<file path="src/rtl/io_oa_precess.sv">
// rtl/io_oa_precess.sv - G-15 input-side OA character precession register
//
// Purpose:
//   Takes one character at a time from the input device and holds it in
//   the four-bit OA register (OA1..OA4). At the next word marker (T0) it
//   precesses the character through OA, OA4 first, under the OG gate. A
//   digit takes four OG cycles on OA4. A sign/terminator takes one OG
//   cycle, with OF3 high, and is read on OA1.
//
// Ports:
//   CLOCK      in   bit-time clock, one drum bit per cycle
//   rst        in   synchronous active-high reset
//   T0         in   word-time marker, one cycle per 29-cycle word
//   IN         in   input mode; low aborts and holds the block idle
//   CH_VALID   in   device presents a character
//   CH_SIGN    in   character is a sign/terminator rather than a digit
//   CH_DATA    in   digit value; bit 0 carries the sign bit for a sign
//   CH_READY   out  block can accept a character this cycle
//   OA1..OA4   out  OA register bits
//   OG         out  precession gate, high on each shift cycle
//   OF3        out  1-bit-precession flag, high with OG for a sign
//   DIGITS     out  digits precessed since the last sign, saturating at 7
//   DIGIT_OVF  out  sticky: a digit was accepted while DIGITS == 7

module io_oa_precess (
  input  logic       CLOCK,
  input  logic       rst,
  input  logic       T0,
  input  logic       IN,
  input  logic       CH_VALID,
  input  logic       CH_SIGN,
  input  logic [3:0] CH_DATA,
  output logic       CH_READY,
  output logic       OA1,
  output logic       OA2,
  output logic       OA3,
  output logic       OA4,
  output logic       OG,
  output logic       OF3,
  output logic [2:0] DIGITS,
  output logic       DIGIT_OVF
);

  typedef enum logic [1:0] {
    IDLE   = 2'd0,
    LOADED = 2'd1,
    SHIFT  = 2'd2
  } state_t;

  state_t     state;
  logic [3:0] oa;        // oa[3] = OA4 ... oa[0] = OA1
  logic [1:0] shift_cnt; // remaining shift edges after the current one
  logic       kind_sign; // 1 = sign/terminator, 0 = digit
  logic       og_q;
  logic       of3_q;
  logic [2:0] digits_q;
  logic       ovf_q;

  assign CH_READY  = (state == IDLE) & IN;
  assign OA4       = oa[3];
  assign OA3       = oa[2];
  assign OA2       = oa[1];
  assign OA1       = oa[0];
  assign OG        = og_q;
  assign OF3       = of3_q;
  assign DIGITS    = digits_q;
  assign DIGIT_OVF = ovf_q;

  // OG and OF3 are kept as flops that change together with the state, so
  // they are high exactly while the state is SHIFT and never glitch.
  always_ff @(posedge CLOCK) begin
    if (rst) begin
      state     <= IDLE;
      oa        <= 4'b0000;
      shift_cnt <= 2'd0;
      kind_sign <= 1'b0;
      og_q      <= 1'b0;
      of3_q     <= 1'b0;
      digits_q  <= 3'd0;
      ovf_q     <= 1'b0;
    end else if (!IN) begin
      // Abort: drop any held character; digit bookkeeping survives.
      state <= IDLE;
      oa    <= 4'b0000;
      og_q  <= 1'b0;
      of3_q <= 1'b0;
    end else begin
      case (state)
        IDLE: begin
          // IN is known high here, so CH_READY is asserted.
          if (CH_VALID) begin
            state     <= LOADED;
            kind_sign <= CH_SIGN;
            if (CH_SIGN) begin
              oa <= {3'b000, CH_DATA[0]};
            end else begin
              oa <= CH_DATA;
              if (digits_q == 3'd7) begin
                ovf_q <= 1'b1;
              end
            end
          end
        end

        LOADED: begin
          // A T0 seen in the accept cycle was sampled while still IDLE, so
          // only a later T0 can start the precession.
          if (T0) begin
            state     <= SHIFT;
            shift_cnt <= kind_sign ? 2'd0 : 2'd3;
            og_q      <= 1'b1;
            of3_q     <= kind_sign;
          end
        end

        SHIFT: begin
          oa <= {oa[2:0], 1'b0};
          if (shift_cnt == 2'd0) begin
            state <= IDLE;
            og_q  <= 1'b0;
            of3_q <= 1'b0;
            if (kind_sign) begin
              digits_q <= 3'd0;
              ovf_q    <= 1'b0;
            end else if (digits_q != 3'd7) begin
              digits_q <= digits_q + 3'd1;
            end
          end else begin
            shift_cnt <= shift_cnt - 2'd1;
          end
        end

        default: begin
          state <= IDLE;
        end
      endcase
    end
  end

endmodule

</file>
<file path="config.mk">
export PLATFORM = asap7
export DESIGN_NAME = io_oa_precess
export DESIGN_NICKNAME = d
export VERILOG_FILES = /design/src/rtl/io_oa_precess.sv
export SDC_FILE = /design/constraint.sdc
export NUM_CORES = 1
export LEC_CHECK = 0
export ABC_AREA = 1
export BUFFER_PORTS_ARGS = -buffer_cell BUFx2_ASAP7_75t_R
export CAP_MARGIN = 20
export CORE_AREA = 1 1 6.5 6.7
export CORNER = WC
export DETAILED_ROUTE_END_ITERATION = 10
export DIE_AREA = 0 0 7.5 7.7
export GPL_TIMING_DRIVEN = 0
export HOLD_SLACK_MARGIN = 6.0
export PLACE_DENSITY = 0.71
export SYNTH_ARGS = -nofsm -noshare
export SYNTH_HDL_FRONTEND = slang
export SYNTH_SLANG_ARGS = --single-unit
</file>
<file path="constraint.sdc">
# times in ps, capacitances in fF
create_clock -name CLOCK -period 290 [get_ports CLOCK]
set_input_delay 58 -clock CLOCK [delete_from_list [all_inputs] [get_ports CLOCK]]
set_output_delay 58 -clock CLOCK [all_outputs]
set_load 0.5 [all_outputs]
</file>
==> results of run 1 <==
[kinds of logic after synthesis]
family | after synthesis
AO/OA/AOI/OAI | 30
flip-flops | 15
buffers and inverters | 28
AND/OR/NAND/NOR | 47
[where the power goes]
part           total, mW  switching, mW  internal (mW)
Sequential        0.0508        0.00119         0.0495
Combinational     0.0189        0.00973        0.00896
Clock             0.0356         0.0160         0.0196
[final cells by class]
cell class                 instances  area [µm²]  area share
inverter                          27        1.36      0.0733
multi-input combinational         77        8.15       0.441
sequential                        15        4.37       0.236
buffer                             1       0.146     0.00788
clock buffer                       4       0.423      0.0229
tap                               40        1.17      0.0630
timing repair buffer              37        2.89       0.156
[cell usage in the layout (no fill, tap or decap)]
| master | n |
|---|---|
| BUFx2 | 31 |
| INVx1 | 19 |
| NOR2x1 | 18 |
| DFFHQNx1 | 15 |
| NAND2x1 | 10 |
| AOI21x1 | 10 |
| AO21x1 | 9 |
| BUFx3 | 8 |
| OAI21x1 | 7 |
| INVx2 | 5 |
| AND2x2 | 5 |
| NAND2x2 | 4 |
| OA21x2 | 4 |
| NAND3x1 | 4 |
| NOR2x2 | 2 |
| INVx3 | 2 |
| AND3x1 | 2 |
| BUFx6f | 2 |
| INVx4 | 1 |
| NOR3x2 | 1 |
| OR4x1 | 1 |
| BUFx10 | 1 |
[final timing paths]
check / startpoint / to / slack [ps]
setup / recovery: state[0]$_SDFFE_PP0P_ / CH_READY / -39
setup reg to reg: state[1]$_SDFFE_PP0P_ / DIGIT_OVF$_SDFFE_PP0P_ / -24
hold reg to reg: DIGIT_OVF$_SDFFE_PP0P_ / DIGIT_OVF$_SDFFE_PP0P_ / 79
hold / removal: rst / DIGITS[0]$_SDFFE_PP0P_ / 10
[metrics by stage]
stage,std cells,util,TNS [ps]
finish,201,0.628,-209
global route,201,0.628,-332
global placement,180,0.558,-314
CTS,196,0.610,-208
detailed placement,180,0.558,-348
floorplan,120,-,-130
[routing by layer]
layer / up-vias / GRT usage / part of all wire
M1: 451 / - / -
M2: 521 / 0.120 / 0.39
M3: 45 / 0.108 / 0.49
M4: 20 / 0.0148 / 0.058
M5: 0 / 0.0259 / 0.058
M6: 0 / 0 / 0
M7: - / 0 / 0
[repair_timing]
action / in CTS / in global routing
endpoints found under the setup margin: 17 / 14
hold buffers: 0 / 0
setup buffers: 12 / 5
pin swaps: 3 / 7
resized for setup: 7 / 5
[sequential cells by signal (all words and copies together), names as in the netlist]
register	flops
kind_sign	1
oa	4
OF3	1
OG	1
state	2
DIGITS	3
DIGIT_OVF	1
shift_cnt	2
[synthesized netlist by cell type (2+ instances only)]
cell      number
AND2x2         5
AO21x1         9
NAND2x1       11
NAND2x2        3
NAND3x1        4
DFFHQNx1      15
AND3x1         2
OAI21x1        7
INVx1         22
AOI21x1       10
NOR2x1        19
INVx2          2
INVx3          2
OA21x2         4
==> results.md, run 1 <==
* Status: finished, violations left
* Failing checks: setup timing
* Slew HR at 0.689
* Final WS setup at -39.3 ps
* Ys async rst share at 0
* Clock-pin slew on the worst setup and hold paths at roughly 44 ps
* CP Depth at 4
* Period utilization at 1.14
* YS warnings at 1
* Simple-gate area share of the yosys netlist at 0.352
* Worst slew pin tran at roughly 100 ps
* # IOs at 21
* Worst Path Arrival at 271 ps
* Power Density at approximately 5700 mW/mm²
* DP Wirelength at approximately 190 µm
* Final Critical Period at 329 ps
* Post-synthesis cell count at 120
* Fin area at roughly 19 µm²
* Max-cap violations at 0
* WL M3 at 119 µm
* Compound-Gate Fraction of Synth Area at 0.230
* Via Count at roughly 1000
* Crit. End Element: output port
* First-pass GRT wire length at between 400 and 500 µm
* Clk_skew at 4.96 ps
* Startpoint type of the worst setup path: register
* Post-Syn Nets at 130
* H-tree depth at 1
* Leakage power at ~250 nW
* Die width at roughly 7.5 µm
* Site Rows at 20
* CTS tree: done
* Core ar. at 29.5 µm²
* Family with the most delay on the worst path: flip-flops
* WHS Path Cells at 2
* Xor and xnor area share after synthesis at 0
* CP Cell Sequence: BUFx3, NAND2x2, NOR2x1, BUFx3
* WL M4 at between 10 and 15 µm
* Initial DRC Count at 30
* Post-synth top flop: DFFHQNx1
* Required @ worst endpoint at between 200 and 250 ps
* Largest family of logic cells by synthesized area: simple AND/OR/NAND/NOR gates
* Synthesis-stage register bit count at 15
* Worst path max stage delay at 92 ps
* Slowest-stage cell, CP: DFFHQNx1
* Post-route DRC at 0
* Total Wirelength at 241 µm
* Antenna cell count at 0
* Most frequent CP cell: BUFx3
* R2R depth at 7
* Max-slew violation count at 0
* Synthesis-to-layout area growth at 34.1%
* Pin count of the biggest net entering global routing at 10
* Root buffer cell: BUFx2
* M2 WL at ~93 µm
* Setup CP Type: register to output port
* Adder-cell area share of the yosys netlist at 0
* HP Class: input port to register
* Detailed Routing Iterations Pass 1 at 5
* Synth area leader: DFFHQNx1
* Die Height at between 7 and 8 µm
* Critical Path Fanout Max at 2
* Fraction of layout cells with a size suffix above 1 at 0.410
* GP Congestion at around 0.47
* FILL cells at 171
* Synth top area share at 0.317
* GRT overflow at 0
* Worst slack at placement at -45.5 ps
* Synthesized area at around 14 µm²
* Die area at 57.8 µm²
* Fin. Hold Viols at 0
* Synth area leaders: DFFHQNx1, NOR2x1, AOI21x1, INVx1, NAND2x1
* Peak supply drop at roughly 3.2 mV
* Final Setup Violations at 12
* Net total in the final layout at approximately 170
* Starting Density at 0.468
* CTS Sinks at 15
* Post-DR vias/cell at 5.16
* Hold_ws at around 10 ps
* Sequential area share after synthesis at 0.317
* CP bufs+invs at 2
* Yosys cell types at 19
* Synthesized area per cell at about 0.11 µm²
* Final Total Pwr at 105 µW
* Post-detailed-route count of antenna-violating nets at 0
* Worst skew pair latency at approximately 64 ps
* Clock buffer depth at 2
* Detailed-route wire length per cell at 1.20 µm
* PortBufs at 20
* DP Area at between 15 and 20 µm²
* RSZ-0062 raised after global routing: true
* Peak Freq at between 3000 and 4000 MHz
* CTS buffer count at 3
* Number of global-route vias before repair at about 1000
* All-layer global routing usage at 0.0552
Note: power is estimated with default switching activity, not from simulation.
==> inputs of run 2 (changes only) <==
--- a/config.mk
+++ b/config.mk
@@ -12,8 +12,7 @@
 export CORNER = WC
 export DETAILED_ROUTE_END_ITERATION = 10
 export DIE_AREA = 0 0 7.5 7.7
-export GPL_TIMING_DRIVEN = 0
-export HOLD_SLACK_MARGIN = 6.0
+export HOLD_SLACK_MARGIN = 2.0
 export PLACE_DENSITY = 0.71
 export SYNTH_ARGS = -nofsm -noshare
 export SYNTH_HDL_FRONTEND = slang
==> run 2 against run 1 <==
  * The run still ends with setup timing unresolved
  * Maximum frequency up 1.6%
  * Sequential share of layout area down 0.93 points
  * Final cell count up 4.5%
  * Sequential power about the same
  * Combinational power up 11%
  * Critical endpoint unchanged
==> results.md, run 2 (same netlist as run 1, synthesis figures left out) <==
* R2r setup slk at -33 ps (was -24 ps)
* Crit. End Element: output port (unchanged)
* Power Density at 5080 mW/mm² (was 5690 mW/mm²)
* Required @ worst endpoint at 232 ps (about the same)
* CP bufs+invs at 2 (unchanged)
* Die Height at 7.70 µm (unchanged)
* Worst Hold End: DIGITS[1]$_SDFFE_PP0P_ (was DIGITS[0]$_SDFFE_PP0P_)
* Hold wc startpoint: rst (unchanged)
* Largest reg by FF count: oa (unchanged)
* RSZ-0062 raised after global routing: true (unchanged)
* Pin count of the biggest net entering global routing at 9 (was 10)
* WL M4 at 10 µm (was 14 µm)
* Post-route DRC at 0 (unchanged)
* Max FFs per register at 4 (unchanged)
* Non-Filler Instances at 210 (was 201)
* Final WS setup at -34.0 ps (was -39.3 ps)
* H-tree depth at 1 (unchanged)
* Slowest-stage cell, CP: DFFHQNx1 (unchanged)
* Net total in the final layout at 181 (was 172)
* DP Wirelength at 209 µm (was 191 µm)
* Period utilization at 1.12 (was 1.14)
* CP Cell Sequence: BUFx6f, NAND2x2, NOR2x1, BUFx3 (was BUFx3, NAND2x2, NOR2x1, BUFx3)
* Antenna cell count at 0 (unchanged)
* GP Congestion at 0.480 (was 0.474)
* M2 WL at 100 µm (was 93 µm)
* Final Setup Violations at 12 (unchanged)
* R2R depth at 9 (was 7)
* Startpoint type of the worst setup path: register (unchanged)
* Clock buffer depth at 2 (unchanged)
* Critical Path Fanout Max at 2 (unchanged)
* Peak Freq at 3090 MHz (was 3040 MHz)
* Post-DR vias/cell at 5.18 (was 5.16)
* Starting Density at 0.468 (unchanged)
* Max-slew violation count at 0 (unchanged)
* Worst path max stage delay at 89 ps (was 92 ps)
* Worst slew pin tran at 98.9 ps (was 99.7 ps)
* Initial DRC Count at 18 (was 30)
* Setup CP Type: register to output port (unchanged)
* Max-cap violations at 0 (unchanged)
* First-pass GRT wire length at 435 µm (was 415 µm)
* Status: finished, violations left (unchanged)
* Synthesis-to-layout area growth at 39.6% (was 34.1%)
* Failing checks: setup timing (unchanged)
* Core ar. at 29.5 µm² (unchanged)
* Fraction of layout cells with a size suffix above 1 at 0.447 (was 0.410)
* Post-detailed-route count of antenna-violating nets at 0 (unchanged)
* Site Rows at 20 (unchanged)
* Most frequent cells in the layout: BUFx2, INVx1, NOR2x1 (unchanged)
* Number of global-route vias before repair at 1102 (was 1039)
* DP Area at 17.5 µm² (was 16.4 µm²)
* Slew HR at 0.691 (was 0.689)
* WL M3 at 134 µm (was 119 µm)
* Fin. Hold Viols at 0 (unchanged)
* PortBufs at 20 (unchanged)
* Die width at 7.50 µm (unchanged)
* Total Wirelength at 259 µm (was 241 µm)
* CP Depth at 4 (unchanged)
* CTS tree: done (unchanged)
* Commonest non-fill, non-tap cell in the layout: BUFx2 (unchanged)
* All-layer global routing usage at 0.0583 (was 0.0552)
* CTS buffer count at 3 (unchanged)
* CTS Sinks at 15 (unchanged)
* Detailed Routing Iterations Pass 1 at 2 (was 5)
* Peak supply drop at 3.18 mV (was 3.23 mV)
* Fin util at 0.654 (was 0.628)
* Via Count at 1088 (was 1037)
* Reg2Reg Launch Point: state[0]$_SDFFE_PP0P_ (was state[1]$_SDFFE_PP0P_)
* WHS Path Cells at 2 (unchanged)
* Worst Path Arrival at 266 ps (was 271 ps)
* Detailed-route wire length per cell at 1.23 µm (was 1.20 µm)
* Reg-to-reg endpoint: shift_cnt[1]$_SDFFE_PP0P_ (was DIGIT_OVF$_SDFFE_PP0P_)
* Worst skew pair latency at 64 ps (about the same)
* Leakage power at 267 nW (was 248 nW)
* Clk_skew at 6.05 ps (was 4.96 ps)
* Fin area at 19.3 µm² (was 18.5 µm²)
* Root buffer cell: BUFx2 (unchanged)
* Worst slack at placement at -27.8 ps (was -45.5 ps)
* GRT overflow at 0 (unchanged)
* Family with the most delay on the worst path: flip-flops (unchanged)
* Final Critical Period at 324 ps (was 329 ps)
* # IOs at 21 (unchanged)
* Final Total Pwr at 97.8 µW (was 105 µW)
* Placed cells at 194 (was 180)
* HP Class: input port to register (unchanged)
* Clock-pin slew on the worst setup and hold paths at 44 ps (about the same)
* Die area at 57.8 µm² (unchanged)
-- run 2: worst max-delay path by stage --
| stage | start | endpoint | slack, ps |
|---|---|---|---|
| floorplan | state[0]$_SDFFE_PP0P_ | shift_cnt[1]$_SDFFE_PP0P_ | -25 |
| global placement | state[1]$_SDFFE_PP0P_ | oa[0]$_SDFFE_PP0P_ | -23 |
| detailed placement | state[1]$_SDFFE_PP0P_ | shift_cnt[1]$_SDFFE_PP0P_ | -28 |
| CTS | state[1]$_SDFFE_PP0P_ | DIGIT_OVF$_SDFFE_PP0P_ | -35 |
| global route | state[1]$_SDFFE_PP0P_ | DIGIT_OVF$_SDFFE_PP0P_ | -48 |
| finish | state[0]$_SDFFE_PP0P_ | CH_READY | -34 |
-- run 2: power by group --
group,internal (mW),switching (mW)
logic,0.0101,0.0106
registers,0.0495,0.000895
clock network,0.0109,0.0154
total,0.0706,0.0269
-- run 2: through the flow --
stage               hold slack (ps)  setup TNS, ps
floorplan                      49.3           -130
detailed placement             79.7           -204
CTS                            10.5           -309
finish                         10.6           -270
global placement               78.4           -148
global route                   10.0           -430
-- run 2: area by class of cell --
cell class | instances | area, µm²
fill | 176 | 10.2
multi-input combinational | 77 | 8.16
sequential | 15 | 4.37
timing repair buffer | 47 | 3.88
inverter | 27 | 1.39
tap | 40 | 1.17
clock buffer | 4 | 0.292
-- run 2: per-layer routing --
metal  GRT usage  vias to the layer above  share of wire
M7             0                        -              0
M5        0.0244                        0          0.050
M6             0                        0              0
M1             -                      470              -
M2         0.117                      559           0.39
M4        0.0170                       19          0.039
M3         0.124                       40           0.52
-- run 2: what timing repair did --
action | CTS | global route
endpoints found under the setup margin | 15 | 15
hold buffers | 0 | 0
setup buffers | 7 | 6
hold endpoints to repair | 0 | 0
pin swaps | 6 | 6
resized for setup | 10 | 6
==> inputs of run 3 (changes only) <==
--- a/config.mk
+++ b/config.mk
@@ -7,13 +7,14 @@
 export LEC_CHECK = 0
 export ABC_AREA = 1
 export BUFFER_PORTS_ARGS = -buffer_cell BUFx2_ASAP7_75t_R
-export CAP_MARGIN = 20
-export CORE_AREA = 1 1 6.5 6.7
+export CELL_PAD_IN_SITES_DETAIL_PLACEMENT = 0
+export CELL_PAD_IN_SITES_GLOBAL_PLACEMENT = 1
+export CORE_AREA = 1 1 7.2 7.4
 export CORNER = WC
 export DETAILED_ROUTE_END_ITERATION = 10
-export DIE_AREA = 0 0 7.5 7.7
+export DIE_AREA = 0 0 8.2 8.4
 export HOLD_SLACK_MARGIN = 2.0
-export PLACE_DENSITY = 0.71
+export PLACE_DENSITY = 0.72
 export SYNTH_ARGS = -nofsm -noshare
 export SYNTH_HDL_FRONTEND = slang
 export SYNTH_SLANG_ARGS = --single-unit
==> run 3 against run 2 <==
  * Largest power group unchanged
  * Critical path type unchanged
  * Largest cell class unchanged
  * Cell area increased by 0.83%
  * Global-route usage down 0.62 points
  * Critical endpoint unchanged
  * The flow still finishes with violations (setup timing)
  * Clock-buffer cell count unchanged
  * Clock skew fell by 1.7 ps
==> results.md, run 3 (same netlist as run 1, synthesis figures left out) <==
* Status: finished, violations left (unchanged)
* Failing checks: setup timing (unchanged)
* CTS tree: done (unchanged)
* Non-Filler Instances at 217 (was 210)
* Post-DR vias/cell at 4.96 (was 5.18)
* Hold_ws at 10.7 ps (was 10.6 ps)
* DP Wirelength at 212 µm (was 209 µm)
* Final WS setup at -34.4 ps (was -34.0 ps)
* Max-slew violation count at 0 (unchanged)
* Site Rows at 23 (was 20)
* Die area at 68.9 µm² (was 57.8 µm²)
* Detailed Routing Iterations Pass 1 at 2 (unchanged)
* Fraction of layout cells with a size suffix above 1 at 0.456 (was 0.447)
* Worst skew pair latency at 64 ps (about the same)
* Core ar. at 38.2 µm² (was 29.5 µm²)
* Net total in the final layout at 182 (was 181)
* Synthesis-to-layout area growth at 40.8% (was 39.6%)
* Gr busiest metal: M2 (was M3)
* Antenna cell count at 0 (unchanged)
* Clock buffer depth at 2 (unchanged)
* H-tree depth at 1 (unchanged)
* Setup tns final at -233 ps (was -270 ps)
* Final Setup Violations at 11 (was 12)
* Pin count of the biggest net entering global routing at 9 (unchanged)
* Multi-input gate area at 8.22 µm² (was 8.16 µm²)
* Critical Path Fanout Max at 2 (unchanged)
* Detailed-route wire length per cell at 1.23 µm (about the same)
* Max FFs per register at 4 (unchanged)
* All-layer global routing usage at 0.0521 (was 0.0583)
* Final Total Pwr at 97.6 µW (was 97.8 µW)
* Total Wirelength at 266 µm (was 259 µm)
* Root buffer cell: BUFx2 (unchanged)
* WL M4 at 11 µm (was 10 µm)
* Setup CP Type: register to output port (unchanged)
* Period utilization at 1.12 (about the same)
* Initial DRC Count at 19 (was 18)
* Largest reg by FF count: oa (unchanged)
* GR Util M3 at 0.0984 (was 0.124)
* GRT overflow at 0 (unchanged)
* Slew HR at 0.693 (was 0.691)
* Die width at 8.20 µm (was 7.50 µm)
* Power Density at 5020 mW/mm² (was 5080 mW/mm²)
* Post-route DRC at 0 (unchanged)
* Clock-pin slew on the worst setup and hold paths at 44 ps (about the same)
* Fin. Hold Viols at 0 (unchanged)
* Clk_skew at 4.35 ps (was 6.05 ps)
* Reg area at 4.37 µm² (unchanged)
* Worst slew pin tran at 98.2 ps (was 98.9 ps)
* Slowest-stage cell, CP: DFFHQNx1 (unchanged)
* Leakage power at 264 nW (was 267 nW)
* R2r setup slk at -34 ps (was -33 ps)
* PortBufs at 20 (unchanged)
* RSZ-0062 raised after global routing: true (unchanged)
* CTS buffer count at 3 (unchanged)
* CP Cell Sequence: BUFx3, NAND2x2, NOR2x1, BUFx3 (was BUFx6f, NAND2x2, NOR2x1, BUFx3)
* Starting Density at 0.361 (was 0.468)
* M2 Use GR at 0.116 (was 0.117)
* Max-cap violations at 0 (unchanged)
* WL M3 at 119 µm (was 134 µm)
* Worst path max stage delay at 91 ps (was 89 ps)
* Crit. End Element: output port (unchanged)
* M4 usage at 0.0132 (was 0.0170)
* Startpoint type of the worst setup path: register (unchanged)
* Final Critical Period at 324 ps (about the same)
* Peak Freq at 3080 MHz (was 3090 MHz)
* Required @ worst endpoint at 232 ps (about the same)
* Most frequent CP cell: BUFx3
* GP Congestion at 0.498 (was 0.480)
* FILL cells at 215 (was 176)
* HP Class: input port to register (unchanged)
* Placed cells at 200 (was 194)
* First-pass GRT wire length at 457 µm (was 435 µm)
* Via Count at 1077 (was 1088)
* Commonest non-fill, non-tap cell in the layout: BUFx2 (unchanged)
* Most frequent cells in the layout: BUFx2, INVx1, NOR2x1 (unchanged)
* Number of global-route vias before repair at 1126 (was 1102)
* Die Height at 8.40 µm (was 7.70 µm)
* CTS Sinks at 15 (unchanged)
* Worst Path Arrival at 266 ps (about the same)
* M2 WL at 115 µm (was 100 µm)
* Post-detailed-route count of antenna-violating nets at 0 (unchanged)
* Peak supply drop at 1.44 mV (was 3.18 mV)
* # IOs at 21 (unchanged)
-- run 3: timing repair --
action | CTS | global route
resized for setup | 11 | 1
endpoints found under the hold margin | 0 | 0
pin swaps | 6 | 10
hold buffers | 0 | 0
setup buffers | 9 | 5
setup endpoints to repair | 13 | 14
-- run 3: area by class of cell --
cell class	instances	area share
flip-flops and latches	15	0.225
multi-input cells	77	0.423
inverters	27	0.0698
clock buffers	4	0.0150
well taps	46	0.0691
repair buffers	48	0.197
-- run 3: power breakdown --
| part | switching (mW) | internal [mW] |
|---|---|---|
| Sequential | 0.000889 | 0.0495 |
| Combinational | 0.0105 | 0.00975 |
| Clock | 0.0158 | 0.0109 |
| Total | 0.0271 | 0.0702 |
-- run 3: stage by stage --
step	setup slack [ps]	utilization	area [µm²]
finish	-34.4	0.508	19.4
global route	-46.8	0.508	19.4
CTS	-33.8	0.500	19.1
detailed placement	-27.8	0.463	17.7
global placement	-21.6	0.463	17.7
floorplan	-25.3	-	13.8
-- run 3: metal layers --
layer / vias up / share of wire
M6: 0 / 0
M1: 471 / -
M2: 550 / 0.43
M7: - / 0
M3: 38 / 0.45
M4: 18 / 0.041
M5: 0 / 0.068
-- run 3: critical path, delay by kind of cell, from the launching register on --
family | cells | cell delay, ps
flops | 1 | 91
simple gates | 2 | 38
buf+inv | 2 | 74
-- run 3: worst paths after layout --
kind,depth (start not counted),start,to
setup / recovery,4,state[1]$_SDFFE_PP0P_,CH_READY
hold / removal,2,rst,DIGITS[0]$_SDFFE_PP0P_
setup reg to reg,7,state[0]$_SDFFE_PP0P_,DIGIT_OVF$_SDFFE_PP0P_
hold reg to reg,1,DIGIT_OVF$_SDFFE_PP0P_,DIGIT_OVF$_SDFFE_PP0P_
